$ cat config.mk
export PLATFORM = asap7
export DESIGN_NAME = memory_arbiter
export DESIGN_NICKNAME = d
export VERILOG_FILES = /design/src/rtl/memory_arbiter_pkg.sv /design/src/rtl/memory_arbiter_rr.sv /design/src/rtl/memory_arbiter.sv
export SDC_FILE = /design/constraint.sdc
export NUM_CORES = 1
export LEC_CHECK = 0
export BUFFER_PORTS_ARGS = -buffer_cell BUFx2_ASAP7_75t_R
export CORE_MARGIN = 1
export CORE_UTILIZATION = 39
export CORNER = WC
export CTS_CLUSTER_SIZE = 25
export DETAILED_ROUTE_END_ITERATION = 7
export GPL_ROUTABILITY_DRIVEN = 0
export PLACE_DENSITY = 0.89
export SETUP_SLACK_MARGIN = 50.0
export SLEW_MARGIN = 20
export SYNTH_ARGS = -nofsm -noshare
export SYNTH_HDL_FRONTEND = slang
export SYNTH_SLANG_ARGS = --single-unit
$ cat constraint.sdc
# times in ps, capacitances in fF
create_clock -name clk_i -period 870 [get_ports clk_i]
set_clock_uncertainty 20 [all_clocks]
set_input_delay 43.5 -clock clk_i [delete_from_list [all_inputs] [get_ports clk_i]]
set_output_delay 43.5 -clock clk_i [all_outputs]
set_load 2 [all_outputs]
$ cat src/rtl/memory_arbiter_pkg.sv
// Shared types and constants for the N-master pipelined Wishbone arbiter.
// Optional ack watchdog is enabled by defining MEMORY_ARBITER_TIMEOUT_EN.
package memory_arbiter_pkg;

  // Arbiter top-level state: waiting for a request, or a grant is held.
  typedef enum logic {
    IDLE   = 1'b0,
    ACTIVE = 1'b1
  } arb_state_t;

  // External Wishbone bus geometry.
  localparam int WB_ADDR_WIDTH = 32;
  localparam int WB_DATA_WIDTH = 32;
  localparam int WB_SEL_WIDTH  = 4;

  // Outstanding-request counter must hold 0..15.
  localparam int OUT_CNT_WIDTH = 4;

  // Ack watchdog counter width.
  localparam int WDOG_WIDTH = 8;

  // Width of an index into n ports (at least one bit).
  function automatic int index_width(input int n);
    return (n > 1) ? $clog2(n) : 1;
  endfunction

endpackage

$ cat src/rtl/memory_arbiter_rr.sv
// Combinational round-robin picker: finds the first set request bit at or
// above the pointer, wrapping at N. Produces a one-hot grant and a valid flag.
// Kept generic so it can be reused by other round-robin blocks.
module rr_picker #(
  parameter int N     = 2,
  parameter int PTR_W = 1
) (
  input  logic [N-1:0]     req,
  input  logic [PTR_W-1:0] ptr,
  output logic [N-1:0]     grant,
  output logic             valid
);

  logic [PTR_W-1:0] idx;
  logic [PTR_W-1:0] sel;
  int               sum;

  // Scan offsets from the far end down so the nearest requester to ptr wins.
  always_comb begin
    grant = '0;
    valid = 1'b0;
    sel   = '0;
    idx   = '0;
    sum   = 0;
    for (int i = N - 1; i >= 0; i--) begin
      sum = int'(ptr) + i;
      if (sum >= N) begin
        sum = sum - N;
      end
      idx = PTR_W'(sum);
      if (req[idx]) begin
        sel   = idx;
        valid = 1'b1;
      end
    end
    if (valid) begin
      grant[sel] = 1'b1;
    end
  end

endmodule

$ cat src/rtl/memory_arbiter.sv
// N-master to 1-slave pipelined Wishbone arbiter with round-robin grant,
// per-grant outstanding-request tracking and back-pressure.
// Optional feature: MEMORY_ARBITER_TIMEOUT_EN adds an ack watchdog that
// fakes a zero-data ack and releases the grant when the slave goes silent.
module memory_arbiter
  import memory_arbiter_pkg::*;
#(
  parameter int NUM_MASTERS     = 2,
  parameter int MAX_OUTSTANDING = 4,
  parameter int TIMEOUT_CYCLES  = 255
) (
  input  logic                                  clk_i,
  input  logic                                  rst_i,
  input  logic [NUM_MASTERS*WB_ADDR_WIDTH-1:0]  s_wb_adr_i,
  input  logic [NUM_MASTERS*WB_DATA_WIDTH-1:0]  s_wb_dat_i,
  output logic [WB_DATA_WIDTH-1:0]              s_wb_dat_o,
  input  logic [NUM_MASTERS*WB_SEL_WIDTH-1:0]   s_wb_sel_i,
  input  logic [NUM_MASTERS-1:0]                s_wb_we_i,
  input  logic [NUM_MASTERS-1:0]                s_wb_stb_i,
  input  logic [NUM_MASTERS-1:0]                s_wb_cyc_i,
  output logic [NUM_MASTERS-1:0]                s_wb_ack_o,
  output logic [NUM_MASTERS-1:0]                s_wb_stall_o,
  output logic [WB_ADDR_WIDTH-1:0]              m_wb_adr_o,
  input  logic [WB_DATA_WIDTH-1:0]              m_wb_dat_i,
  output logic [WB_DATA_WIDTH-1:0]              m_wb_dat_o,
  output logic [WB_SEL_WIDTH-1:0]               m_wb_sel_o,
  output logic                                  m_wb_we_o,
  output logic                                  m_wb_stb_o,
  input  logic                                  m_wb_ack_i,
  output logic                                  m_wb_cyc_o,
  input  logic                                  m_wb_stall_i
);

  localparam int GW = index_width(NUM_MASTERS);
  localparam logic [OUT_CNT_WIDTH-1:0] OUT_MAX = OUT_CNT_WIDTH'(MAX_OUTSTANDING);

  arb_state_t               state_reg, state_next;
  logic [GW-1:0]            grant_reg, grant_next;
  logic [GW-1:0]            rr_reg, rr_next;
  logic [OUT_CNT_WIDTH-1:0] out_reg, out_next;

  logic [NUM_MASTERS-1:0]   pick_onehot;
  logic                     pick_valid;
  logic [GW-1:0]            pick_idx;
  logic [GW-1:0]            grant_succ;

  logic                     g_cyc;
  logic                     g_stb;
  logic                     out_full;
  logic                     out_nonzero;
  logic                     accept;
  logic                     ack_counted;
  logic                     timeout_hit;

  // Per-port views of the packed slave-side buses.
  logic [WB_ADDR_WIDTH-1:0] adr_arr [NUM_MASTERS];
  logic [WB_DATA_WIDTH-1:0] dat_arr [NUM_MASTERS];
  logic [WB_SEL_WIDTH-1:0]  sel_arr [NUM_MASTERS];

  generate
    for (genvar gi = 0; gi < NUM_MASTERS; gi++) begin : g_port
      assign adr_arr[gi] = s_wb_adr_i[gi*WB_ADDR_WIDTH +: WB_ADDR_WIDTH];
      assign dat_arr[gi] = s_wb_dat_i[gi*WB_DATA_WIDTH +: WB_DATA_WIDTH];
      assign sel_arr[gi] = s_wb_sel_i[gi*WB_SEL_WIDTH +: WB_SEL_WIDTH];
    end
  endgenerate

  // Round-robin search over the raw cyc requests, starting at rr_reg.
  rr_picker #(
    .N     (NUM_MASTERS),
    .PTR_W (GW)
  ) u_picker (
    .req   (s_wb_cyc_i),
    .ptr   (rr_reg),
    .grant (pick_onehot),
    .valid (pick_valid)
  );

  // One-hot pick to port index.
  always_comb begin
    pick_idx = '0;
    for (int i = 0; i < NUM_MASTERS; i++) begin
      if (pick_onehot[i]) begin
        pick_idx = GW'(i);
      end
    end
  end

  assign grant_succ  = (grant_reg == GW'(NUM_MASTERS - 1)) ? '0 : grant_reg + 1'b1;
  assign g_cyc       = s_wb_cyc_i[grant_reg];
  assign g_stb       = s_wb_stb_i[grant_reg];
  assign out_full    = (out_reg == OUT_MAX);
  assign out_nonzero = (out_reg != '0);
  assign accept      = m_wb_stb_o && !m_wb_stall_i;
  // Acks with nothing outstanding (including late acks after an abort) are dropped.
  assign ack_counted = (state_reg == ACTIVE) && m_wb_ack_i && out_nonzero && !timeout_hit;

`ifdef MEMORY_ARBITER_TIMEOUT_EN
  logic [WDOG_WIDTH-1:0] wdog_reg, wdog_next;

  // Fires on the TIMEOUT_CYCLES-th consecutive ack-less cycle with work outstanding.
  assign timeout_hit = (state_reg == ACTIVE) && out_nonzero && !m_wb_ack_i &&
                       (wdog_reg == WDOG_WIDTH'(TIMEOUT_CYCLES - 1));

  // Watchdog counting: cleared on ack or when the grant ends, held when idle-waiting.
  always_comb begin
    wdog_next = '0;
    if ((state_reg == ACTIVE) && (state_next == ACTIVE) && !m_wb_ack_i) begin
      wdog_next = out_nonzero ? wdog_reg + 1'b1 : wdog_reg;
    end
  end

  // Watchdog register.
  always_ff @(posedge clk_i or posedge rst_i) begin
    if (rst_i) begin
      wdog_reg <= '0;
    end else begin
      wdog_reg <= wdog_next;
    end
  end
`else
  logic timeout_unused;

  assign timeout_hit    = 1'b0;
  assign timeout_unused = (TIMEOUT_CYCLES != 0);
`endif

  // Bus steering: the granted port drives the external bus; everyone else is stalled.
  always_comb begin
    m_wb_adr_o   = '0;
    m_wb_dat_o   = '0;
    m_wb_sel_o   = '0;
    m_wb_we_o    = 1'b0;
    m_wb_stb_o   = 1'b0;
    m_wb_cyc_o   = 1'b0;
    s_wb_ack_o   = '0;
    s_wb_stall_o = '1;
    s_wb_dat_o   = m_wb_dat_i;
    if (state_reg == ACTIVE) begin
      m_wb_adr_o              = adr_arr[grant_reg];
      m_wb_dat_o              = dat_arr[grant_reg];
      m_wb_sel_o              = sel_arr[grant_reg];
      m_wb_we_o               = s_wb_we_i[grant_reg];
      m_wb_cyc_o              = g_cyc;
      m_wb_stb_o              = g_stb && !out_full;
      s_wb_stall_o[grant_reg] = m_wb_stall_i || out_full;
      s_wb_ack_o[grant_reg]   = m_wb_ack_i && out_nonzero;
      if (timeout_hit) begin
        // Synthetic error-ack: zero data, external cycle dropped this cycle.
        m_wb_cyc_o            = 1'b0;
        m_wb_stb_o            = 1'b0;
        s_wb_ack_o[grant_reg] = 1'b1;
        s_wb_dat_o            = '0;
      end
    end
  end

  // Next-state, grant, round-robin pointer and outstanding-count update.
  always_comb begin
    state_next = state_reg;
    grant_next = grant_reg;
    rr_next    = rr_reg;
    out_next   = out_reg;
    case (state_reg)
      IDLE: begin
        out_next = '0;
        if (pick_valid) begin
          state_next = ACTIVE;
          grant_next = pick_idx;
        end
      end
      ACTIVE: begin
        if (accept && !ack_counted) begin
          out_next = out_reg + 1'b1;
        end else if (!accept && ack_counted) begin
          out_next = out_reg - 1'b1;
        end
        // Release, abort and watchdog expiry all end the grant the same way.
        if (!g_cyc || timeout_hit) begin
          state_next = IDLE;
          out_next   = '0;
          rr_next    = grant_succ;
        end
      end
      default: begin
        state_next = IDLE;
        out_next   = '0;
      end
    endcase
  end

  // State registers, cleared asynchronously.
  always_ff @(posedge clk_i or posedge rst_i) begin
    if (rst_i) begin
      state_reg <= IDLE;
      grant_reg <= '0;
      rr_reg    <= '0;
      out_reg   <= '0;
    end else begin
      state_reg <= state_next;
      grant_reg <= grant_next;
      rr_reg    <= rr_next;
      out_reg   <= out_next;
    end
  end

endmodule

# After elaboration in Yosys (flattened, before gate mapping)
# Cells that the tools add are included.
[classes] n_lt_le_gt_ge=9 n_reduce_logical=17 bitwise=6 add_sub_neg=6 muxes=47 eq_ne=2
[ops] cell="32-bit two-way mux" count=8
[ops] cell="4-bit two-way mux" count=7
[ops] cell="1-bit two-way mux" count=25
[ops] cell="1-bit logical AND" count=9
[ops] cell="1-bit by 2-bit < comparator with 1-bit output, second input constant" count=4
[ops] cell="4-bit one-hot mux with 2 select lines" count=1
[ops] cell="2-bit two-way mux" count=3
[ops] cell="4-bit by 1-bit adder with 4-bit output, second input constant" count=1
[ops] cell="4-bit by 3-bit == test with 1-bit output, second input constant" count=1
[ops] cell="2-bit greater-or-equal comparator, second input constant" count=2
[ops] cell="1-bit zero test" count=4
[ops] cell="4-bit by 2-bit inequality test with 1-bit output, second input constant" count=1
[ops] cell="2-bit AND reduction" count=2
[ops] cell="4-bit nonzero test" count=1
[ops] cell="4-bit by 1-bit subtractor with 4-bit output, second input constant" count=1
[ops] cell="1-bit by 1-bit adder with 2-bit output, second input constant" count=1
[ops] cell="2-bit AND" count=1
[ops] cell="1-bit demux with 1-bit select" count=2
[ops] cell="1-bit greater-or-equal comparator, second input constant" count=2
[ops] cell="1-bit by 2-bit greater-or-equal comparator with 1-bit output, second input constant" count=1
[ops] cell="1-bit NOT" count=2
[ops] cell="1-bit NOT with 2-bit output" count=1
[ops] cell="2-bit NOT" count=1
[ops] cell="2-bit bitwise OR" count=1
[ops] cell="4 further kinds" count=5
[totals] in_bits=178 ff_bits=7 out_inout_bits=107

# Longest topological paths before layout
# Gate-level depths: netlist of run 1.
[logic_depth] ltp_word=13 ltp_mapped=10 ltp_nobuf=10

# Hierarchy
# A second synthesis of run 1 with hierarchy kept.
[unflattened] hier_cells=338 area_unflattened_um2=33.549
[by_module_without_submodules] mod="memory_arbiter" n_inst=1 seq_area_each_um2=2.654 cells_each=334 area_each_um2=33.155
[by_module_without_submodules] mod="rr_picker" n_inst=1 seq_area_each_um2=0.000 cells_each=4 area_each_um2=0.394

# Worst setup path after synthesis of run 1
# Ideal clock, no wire load.
[synth_timing] kind="register -> register" start="register out_reg[0]" end="register out_reg[2]" setup_ps=34.0 period_less_slack_ps=538.1 path_stages_with_launch=11 n_path_buf=0 path_slack_ps=331.9 required_time_ps=816.0 arrival_ps=484.1 path_cell_list="DFFASRHQNx1 AND2x4 AO31x2 OR3x2 NOR2x1 FAx1 INVx1 OR4x2 OA22x2 XNOR2x1 AND2x2"
[synth_between] elab_chain_len=9
[synth_lines] item="start, declared" line="memory_arbiter.sv:40" rtl="logic [OUT_CNT_WIDTH-1:0] out_reg, out_next;"
[synth_lines] item="start signal, assigned" line="memory_arbiter.sv:203" rtl="out_reg <= out_next;"
[synth_lines] item="4-bit by 3-bit == test with 1-bit output" line="memory_arbiter.sv:92" rtl="assign out_full = (out_reg == OUT_MAX);"
[synth_lines] item="1-bit zero test" line="memory_arbiter.sv:145" rtl="m_wb_stb_o = g_stb && !out_full;"
[synth_lines] item="1-bit logical AND" line="memory_arbiter.sv:145"
[synth_lines] item="1-bit two-way mux" line="memory_arbiter.sv:139" rtl="if (state_reg == ACTIVE) begin"
[synth_lines] item="1-bit logical AND" line="memory_arbiter.sv:94" rtl="assign accept = m_wb_stb_o && !m_wb_stall_i;"
[synth_lines] item="1-bit logical AND" line="memory_arbiter.sv:173" rtl="if (accept && !ack_counted) begin"
[synth_lines] item="4-bit two-way mux" line="memory_arbiter.sv:173"
[synth_lines] item="4-bit two-way mux" line="memory_arbiter.sv:179" rtl="if (!g_cyc || timeout_hit) begin"
[synth_lines] item="4-bit one-hot mux with 2 select lines" line="memory_arbiter.sv:164" rtl="case (state_reg)"
# Parallel ways exist; a longest one is shown, timed or not. The select of a mux whose other input is x is not followed.
# A chain may end at the register's enable or synchronous reset.

# Worst setup path after layout of run 1
[layout_timing] start="register grant_reg" end="register out_reg[2]"
[layout_between] elab_chain_len=9
[layout_lines] item="start, declared" line="memory_arbiter.sv:38" rtl="logic [GW-1:0] grant_reg, grant_next;"
[layout_lines] item="start signal, assigned" line="memory_arbiter.sv:201" rtl="grant_reg <= grant_next;"
[layout_lines] item="1-bit two-way mux (not written as such) (2 in series)" line="memory_arbiter.sv:91" rtl="assign g_stb = s_wb_stb_i[grant_reg];"
[layout_lines] item="1-bit logical AND" line="memory_arbiter.sv:145"
[layout_lines] item="1-bit two-way mux" line="memory_arbiter.sv:139"
[layout_lines] item="1-bit logical AND" line="memory_arbiter.sv:94"
[layout_lines] item="1-bit logical AND" line="memory_arbiter.sv:173"
[layout_lines] item="4-bit two-way mux" line="memory_arbiter.sv:173"
[layout_lines] item="4-bit two-way mux" line="memory_arbiter.sv:179"
[layout_lines] item="4-bit one-hot mux with 2 select lines" line="memory_arbiter.sv:164"
# Parallel ways exist; a longest one is shown, timed or not. The select of a mux whose other input is x is not followed.

==> impl_metrics.yaml, run 1 <==
sta:
  fin_tns_setup_ps: 0
  slew_headroom_pct: 23.5
  period_share_pct: 76.7
  rsz0062_at_grt: "no"
  min_period_ps: 667
  clock.fmax_mhz: 1500
  setup_viol: 0
  worstMarginPinSlew_ps: 245
  drv_slew: 0
  hold_viol: 0
  setup_ws_ps: 203
grt:
  grt_max_degree: 75
  m3_usage_pct: 17.8
  grt_usage_pct: 9.97
  grt.busiest_layer: "M2"
  use_m4_pct: 4.10
  grt_pass1_wl_um: 1510
  grt_pass1_vias: 3394
  use_m2_pct: 19.6
  grt_overflow: 0
finish:
  regArea_um2: 2.65
  num_antenna_cells: 0
  nNetsFinal: 683
  layout_common_cells: "227 x BUFx2, 142 x AND2x2, 71 x AO21x1"
  largest_reg_flops: 4
  multi_input_area_um2: 23.1
  drive_gt1_share_pct: 75.9
  fillerInstances: 418
  area_growth_pct: 48.3
  final_common_cell: "BUFx2"
synth:
  yosysWarnings: 1
  synth_top_area_share_pct: 41.0
  synthDistinctLibCells: 22
  ys_seq_area_share_pct: 8.75
  syn-cell-area_um2: 30.3
  ys_ff_latch: 7
  ys_top_cells_by_area: "AND2x2 41%, AO21x1 20%, BUFx2 14%, DFFASRHQNx1 8.8%, XNOR2x1 1.7%"
  synth_cells: 326
  yosys.area.top_type: "AND2x2"
  syn_avg_cell_area_um2: 0.0930
route:
  wl_um: 999
  drc: 0
  viasPerCell: 5.92
  detail_route.wl_per_cell_um: 1.76
  drt_first_pass_iters: 2
  ant_nets: 0
  vias: 3354
  drtIter0Drc: 56
clocking:
  cts_htree_levels: 1
  clkSlewWorstSetupHoldPaths_ps: 24
  insertion_delay_ps: 56
  cts_root_buffer: "BUFx2"
  clock_sinks: 7
  postCtsSetupBuffers: 0
  cts_resized: 0
  clockBufferDepth: 2
  cts_buffers: 3
  cts_tree: "done"
floorplan:
  ios: 285
  initial_core_util_pct: 40.1
  num_rows: 32
  die_width_um: 10.8
  die_area_um2: 117
  core_area_um2: 75.6
  fp.dieH_um: 10.8
critical_path:
  cp.arrival_ps: 674
  required_ps: 877
  critPathCaptureType: "flip-flop"
  cp_max_fo: 74
  critPathKind: "flip-flop to flip-flop"
  start_kind: "flip-flop"
placement:
  place_ws_ps: 197
  port_buffers: 220
  place_hpwl_um: 843
hold_path:
  hold_path.class: "input pin to flip-flop"
flow_run:
  cap_violations: 0
pwr:
  irDropWorstVdd_v: 0.00171
  p_per_area_nw_per_um2: 4850
  leakagePower_nw: 585
status:
  status: "finished clean"
-- synth_stat cells --
master and n:
AND2x2 142, AND2x4 1, AND3x1 5, AO21x1 71, AO31x2 1, AO32x1 1, AOI21x1 4, BUFx2 57
DFFASRHQNx1 7, FAx1 1, INVx1 9, NAND2x1 5, NOR2x1 3, NOR3x1 1, OA21x2 4, OA22x2 1
OAI21x1 1, OR3x1 5, OR3x2 1, OR4x2 2, TIEHIx1 1, XNOR2x1 3
-- routing by layer --
metal  wire length [um]  share of wire, %  vias to the layer above
M5                  138                14                       16
M3                  389                39                      302
M6                    4              0.40                        4
M4                  180                18                      174
M1                    -                 -                     1353
M7                    0                 0                        -
M2                  285                29                     1505
-- layout make-up --
class,instances,area share [%]
multi-input combinational,252,51.3
timing repair buffer,224,36.3
sequential,7,5.90
tap,64,4.15
inverter,9,0.973
tie,7,0.681
clock buffer,4,0.649
-- logic make-up (layout without fill, tap and decap cells) --
kind of cell / count (synthesis) / in the layout / share of synthesized area, %
AND/OR/NAND/NOR: 165 / 165 / 48.3
AO/OA/AOI/OAI: 83 / 83 / 25.4
buffers and inverters: 66 / 237 / 15.0
flip-flops: 7 / 7 / 8.75
XOR/XNOR: 3 / 3 / 1.73
adder cells (fa/ha/maj): 1 / 1 / 0.673
other: 1 / 7 / 0.144
-- where the power goes --
part           switching (mW)  total [mW]  internal, mW
clock network         0.00292     0.00652       0.00360
registers             0.00441      0.0142       0.00974
logic                  0.0875       0.197         0.109
-- critical path: stages (launching register included) --
cell and delay (ps):
DFFASRHQNx1 105, BUFx3 94, AND2x2 70, AOI21x1 35
OR3x2 53, NOR2x1 28, FAx1 38, INVx1 31
OR4x2 65, OA22x2 44, XNOR2x1 18, AND2x2 33
-- what timing repair did --
item,in CTS,in global routing
hold endpoints to repair,7,0
setup endpoints to repair,0,0
hold buffers,1,0
-- path summary, 6_finish.rpt --
kind	to	from	slack [ps]	depth (start not counted)
setup / recovery	out_reg[2]	grant_reg	203	11
min in group asynchronous	out_reg[0]	rst_i	12	3
setup reg to reg	out_reg[2]	grant_reg	203	11
hold / removal	grant_reg	s_wb_cyc_i[1]	9	2
hold reg to reg	rr_reg	rr_reg	96	2
max in group asynchronous	out_reg[3]	rst_i	790	3
-- through the flow --
step | cells | instance area [um2] | utilization [%] | power (mW) | hold slack, ps
after detailed placement | 562 | 44.6 | 59.0 | 0.212 | 53.5
after CTS | 567 | 45.0 | 59.5 | 0.219 | 8.70
after floorplan | 332 | 30.6 | - | 0.169 | 18.0
after global routing | 567 | 45.0 | 59.5 | 0.228 | 7.29
after global placement | 562 | 44.6 | 59.0 | 0.210 | 52.7
final | 567 | 45.0 | 59.5 | 0.218 | 8.69
No activity file was read; power rests on OpenSTA's default activity.
==> run 2: changes to the inputs <==
- CORE_UTILIZATION: 39 -> 33
- PLACE_DENSITY: 0.89 -> 0.8
- clock period: 870 -> 540 ps (I/O delays scaled with it)
==> impl_metrics.yaml, run 2 (synthesized netlist as in run 1, its figures left out) <==
placement:
  placed_area_um2: 45.5
  place_hpwl_um: 881
  place_ws_ps: 12.2
  port_buffers: 220
sta:
  clock.fmax_mhz: 2040
  period_share_pct: 90.9
  worstMarginPinSlew_ps: 219
  fin_tns_setup_ps: 0
  setup_ws_ps: 49.3
  min_period_ps: 491
  slew_headroom_pct: 31.6
  drv_slew: 0
  hold_viol: 0
  setup_viol: 0
  rsz0062_at_grt: "yes"
route:
  wl_um: 1050
  drt_first_pass_iters: 2
  drc: 0
  drtIter0Drc: 102
  vias: 3465
  ant_nets: 0
  viasPerCell: 5.83
  detail_route.wl_per_cell_um: 1.76
finish:
  num_antenna_cells: 0
  area_growth_pct: 54.7
  drive_gt1_share_pct: 77.1
  final_common_cell: "BUFx2"
  layout_common_cells: "240 x BUFx2, 142 x AND2x2, 71 x AO21x1, 7 x DFFASRHQNx1, 7 x TIEHIx1"
  largest_reg_flops: 4
  fillerInstances: 509
  post-route-cell-area_um2: 46.9
  nNetsFinal: 704
clocking:
  cts_tree: "done"
  clkSlewWorstSetupHoldPaths_ps: 24
  cts_buffers: 3
  insertion_delay_ps: 55
  cts_root_buffer: "BUFx2"
  clockBufferDepth: 2
  cts_htree_levels: 1
  clock_sinks: 7
grt:
  grt_max_degree: 76
  grt_pass1_vias: 3451
  grt_pass1_wl_um: 1600
  grt_usage_pct: 8.91
  grt_overflow: 0
critical_path:
  required_ps: 547
  critPathKind: "flip-flop to flip-flop"
  cp_max_fo: 4
  critPathCaptureType: "flip-flop"
  cp.arrival_ps: 498
  start_kind: "flip-flop"
floorplan:
  die_area_um2: 134
  num_rows: 35
  die_width_um: 11.6
  ios: 285
  core_area_um2: 90.3
  fp.dieH_um: 11.6
  initial_core_util_pct: 33.6
flow_run:
  cap_violations: 0
pwr:
  irDropWorstVdd_v: 0.00235
  seqPwrFrac_pct: 5.1
  leakagePower_nw: 620
  p_comb_share_pct: 92.1
  switching_power_uw: 157
  p_per_area_nw_per_um2: 7760
  sw_frac_of_total_pct: 43.0
  internal-power_uw: 207
  clock_power_share_pct: 2.8
hold_path:
  hold_path.class: "input pin to flip-flop"
status:
  status: "finished clean"
-- run 2: changes by cell type in the layout (fill, tap and decap cells not counted) --
| cell | before | now |
|---|---|---|
| BUFx2 | 227 | 240 |
| BUFx3 | 1 | 6 |
| BUFx5 | 0 | 3 |
| INVx1 | 7 | 6 |
| INVx2 | 1 | 2 |
-- run 2: stage by stage --
stage,cells,utilization (%),hold WS [ps],power (mW)
after floorplan,332,-,1.51,0.272
after global placement,576,50.3,34.0,0.346
after detailed placement,576,50.3,34.0,0.348
after CTS,586,51.2,1.16,0.361
after global routing,594,51.9,0.908,0.381
final,594,51.9,2.68,0.364
-- run 2: final timing paths --
kind	start	end	slack, ps	depth (start not counted)
setup / recovery	out_reg[0]	out_reg[2]	49	11
hold / removal	s_wb_cyc_i[0]	grant_reg	3	3
setup reg to reg	out_reg[0]	out_reg[2]	49	11
hold reg to reg	rr_reg	rr_reg	97	2
max in group asynchronous	rst_i	out_reg[1]	448	4
min in group asynchronous	rst_i	state_reg	23	4
-- run 2: power groups by stage --
stage | clock [mW] | combinational [mW] | sequential, mW
final | 0.0102 | 0.335 | 0.0187
after global routing | 0.0108 | 0.351 | 0.0190
after CTS | 0.0103 | 0.332 | 0.0186
after detailed placement | 0 | 0.329 | 0.0188
after global placement | 0 | 0.327 | 0.0187
after floorplan | 0 | 0.252 | 0.0206
-- run 2: final cells by class --
| class | count | area [um2] | share of cell area [%] |
|---|---|---|---|
| tap | 70 | 2.04 | 4.35 |
| sequential | 7 | 2.65 | 5.66 |
| inverter | 9 | 0.452 | 0.964 |
| tie | 7 | 0.306 | 0.653 |
| multi-input combinational | 252 | 23.1 | 49.2 |
| clock buffer | 4 | 0.292 | 0.622 |
| timing repair buffer | 245 | 18.1 | 38.6 |
-- run 2: worst max-delay path, cell delays in order, from the launching register on --
cell and delay, ps:
DFFASRHQNx1 98, AND2x4 42, AO31x2 35, OR3x2 59, NOR2x1 25, FAx1 28
INVx1 24, BUFx3 29, NAND2x1 12, OA22x2 43, XNOR2x1 18, AND2x2 31
-- run 2: per-layer routing --
metal | wire [um] | track usage [%] | up-vias | share of wire [%]
M1 | - | - | 1395 | -
M2 | 322 | 16.6 | 1577 | 31
M3 | 439 | 16.8 | 298 | 42
M4 | 139 | 4.16 | 173 | 13
M5 | 139 | 6.07 | 18 | 13
M6 | 6 | 0.703 | 4 | 0.57
M7 | 0 | 0 | - | 0
-- run 2: what timing repair did --
action | in CTS | in global routing
setup buffers | 3 | 8
hold endpoints to repair | 9 | 0
gates cloned | 0 | 0
setup endpoints to repair | 40 | 17
pin swaps | 1 | 3
hold buffers | 3 | 0
gates resized for setup | 3 | 3
==> run 3: changes to the inputs <==
- BUFFER_PORTS_ARGS: -buffer_cell BUFx2_ASAP7_75t_R -> -buffer_cell BUFx4_ASAP7_75t_R
==> impl_metrics.yaml, run 3 (synthesized netlist as in run 1, its figures left out) <==
clocking:
  insertion_delay_ps: 56
  cts_tree: "done"
  clkSlewWorstSetupHoldPaths_ps: 25
  cts_buffers: 3
  cts_root_buffer: "BUFx2"
  cts_htree_levels: 1
  clockBufferDepth: 2
  clock_sinks: 7
critical_path:
  r2r_start: "out_reg[2]"
  crit_family: "buffers and inverters"
  start_kind: "flip-flop"
  required_ps: 493
  crit_chain: "BUFx3 -> INVx3 -> BUFx10 -> NAND2x1 -> AO21x1 -> INVx1 -> BUFx4"
  crit_cells: 7
  setup.worst_path.start: "grant_reg"
  critPathMaxStageDelay_ps: 95
  critPathBufInv: 5
  critPathCaptureType: "output pin"
  worst-r2r-setup-slack_ps: 44
  cp_max_fo: 75
  setup.worst_path.end: "m_wb_cyc_o"
  critPathKind: "flip-flop to output pin"
  r2r_end: "out_reg[2]"
  crit_slowest_cell: "DFFASRHQNx1"
  cp.arrival_ps: 457
  reg2reg_depth: 10
grt:
  grt_overflow: 0
  grt_pass1_wl_um: 1660
  grt_usage_pct: 9.39
  grt_pass1_vias: 3471
  grt_max_degree: 76
sta:
  hold_ws_ps: 2.95
  setup_viol: 0
  worstMarginPinSlew_ps: 172
  min_period_ps: 504
  rsz0062_at_grt: "yes"
  fin_tns_setup_ps: 0
  slew_headroom_pct: 46.3
  clock.fmax_mhz: 1980
  period_share_pct: 93.3
  hold_viol: 0
  drv_slew: 0
finish:
  drive_gt1_share_pct: 76.6
  largest_reg_flops: 4
  area_growth_pct: 73.9
  post-route-cell-area_um2: 52.7
  fin_util_pct: 58.4
  multi_input_area_um2: 23.1
  nNetsFinal: 696
  layout_common_cells: "220 x BUFx4, 142 x AND2x2, 71 x AO21x1, 14 x BUFx2"
  final_common_cell: "BUFx4"
  fillerInstances: 514
  num_antenna_cells: 0
  regArea_um2: 2.65
floorplan:
  num_rows: 35
  die_width_um: 11.6
  ios: 285
  fp.dieH_um: 11.6
  initial_core_util_pct: 33.6
  die_area_um2: 134
  core_area_um2: 90.3
placement:
  place_hpwl_um: 921
  port_buffers: 220
  placed_area_um2: 51.9
pwr:
  irDropWorstVdd_v: 0.00215
  p_per_area_nw_per_um2: 7570
  leakagePower_nw: 797
  power.total_uw: 399
route:
  ant_nets: 0
  drt_first_pass_iters: 2
  viasPerCell: 5.99
  detail_route.wl_per_cell_um: 1.84
  vias: 3512
  wl_um: 1080
  drc: 0
  drtIter0Drc: 57
hold_path:
  hold_path.class: "input pin to flip-flop"
status:
  status: "finished clean"
flow_run:
  cap_violations: 0
==> run 3: repair_timing <==
item | CTS | global route
endpoints found under the setup margin | 46 | 50
setup buffers | 2 | 1
resized for setup | 2 | 7
hold endpoints to repair | 8 | 0
pin swaps | 2 | 1
hold buffers | 2 | 0
==> run 3: how the worst min path moves through the flow <==
stage / end / depth (start not counted) / startpoint / slack [ps]
5_1_grt: grant_reg / 3 / s_wb_cyc_i[0] / 0.8
3_3_place_gp: s_wb_dat_o[10] / 0 / m_wb_dat_i[10] / 34
6_report: grant_reg / 3 / s_wb_cyc_i[0] / 3
2_1_floorplan: grant_reg / 1 / rst_i / 2
4_1_cts: grant_reg / 3 / s_wb_cyc_i[0] / 2
3_5_place_dp: s_wb_dat_o[10] / 0 / m_wb_dat_i[10] / 34
==> run 3: power breakdown <==
group	internal (mW)	switching, mW	total, mW
clock	0.00579	0.00457	0.0104
combinational	0.221	0.149	0.370
sequential	0.0157	0.00293	0.0186
==> run 3: worst min-delay path, delay by kind of cell <==
kind            cells  cell delay [ps]
simple gates        1               13
compound gates      1               29
buf+inv             1               33
==> run 3: layout make-up <==
cell class / instances / area share (%)
tie: 7 / 0.581
clock buffer: 4 / 0.553
multi-input combinational: 252 / 43.8
inverter: 9 / 0.830
timing repair buffer: 237 / 45.4
tap: 70 / 3.87
sequential: 7 / 5.03
==> run 3: routing by layer <==
| metal | wire, um | up-vias | GRT usage (%) |
|---|---|---|---|
| M7 | 0 | - | 0 |
| M6 | 6 | 4 | 0.703 |
| M5 | 135 | 18 | 6.28 |
| M4 | 126 | 167 | 3.00 |
| M3 | 463 | 318 | 17.5 |
| M2 | 343 | 1626 | 19.1 |
| M1 | - | 1379 | - |
==> run 3: through the flow <==
step / setup slack [ps] / std cells
after floorplan: 4.49 / 332
after global placement: 29.6 / 577
after detailed placement: 19.3 / 577
after CTS: 39.8 / 585
after global routing: 28.0 / 586
final: 36.1 / 586
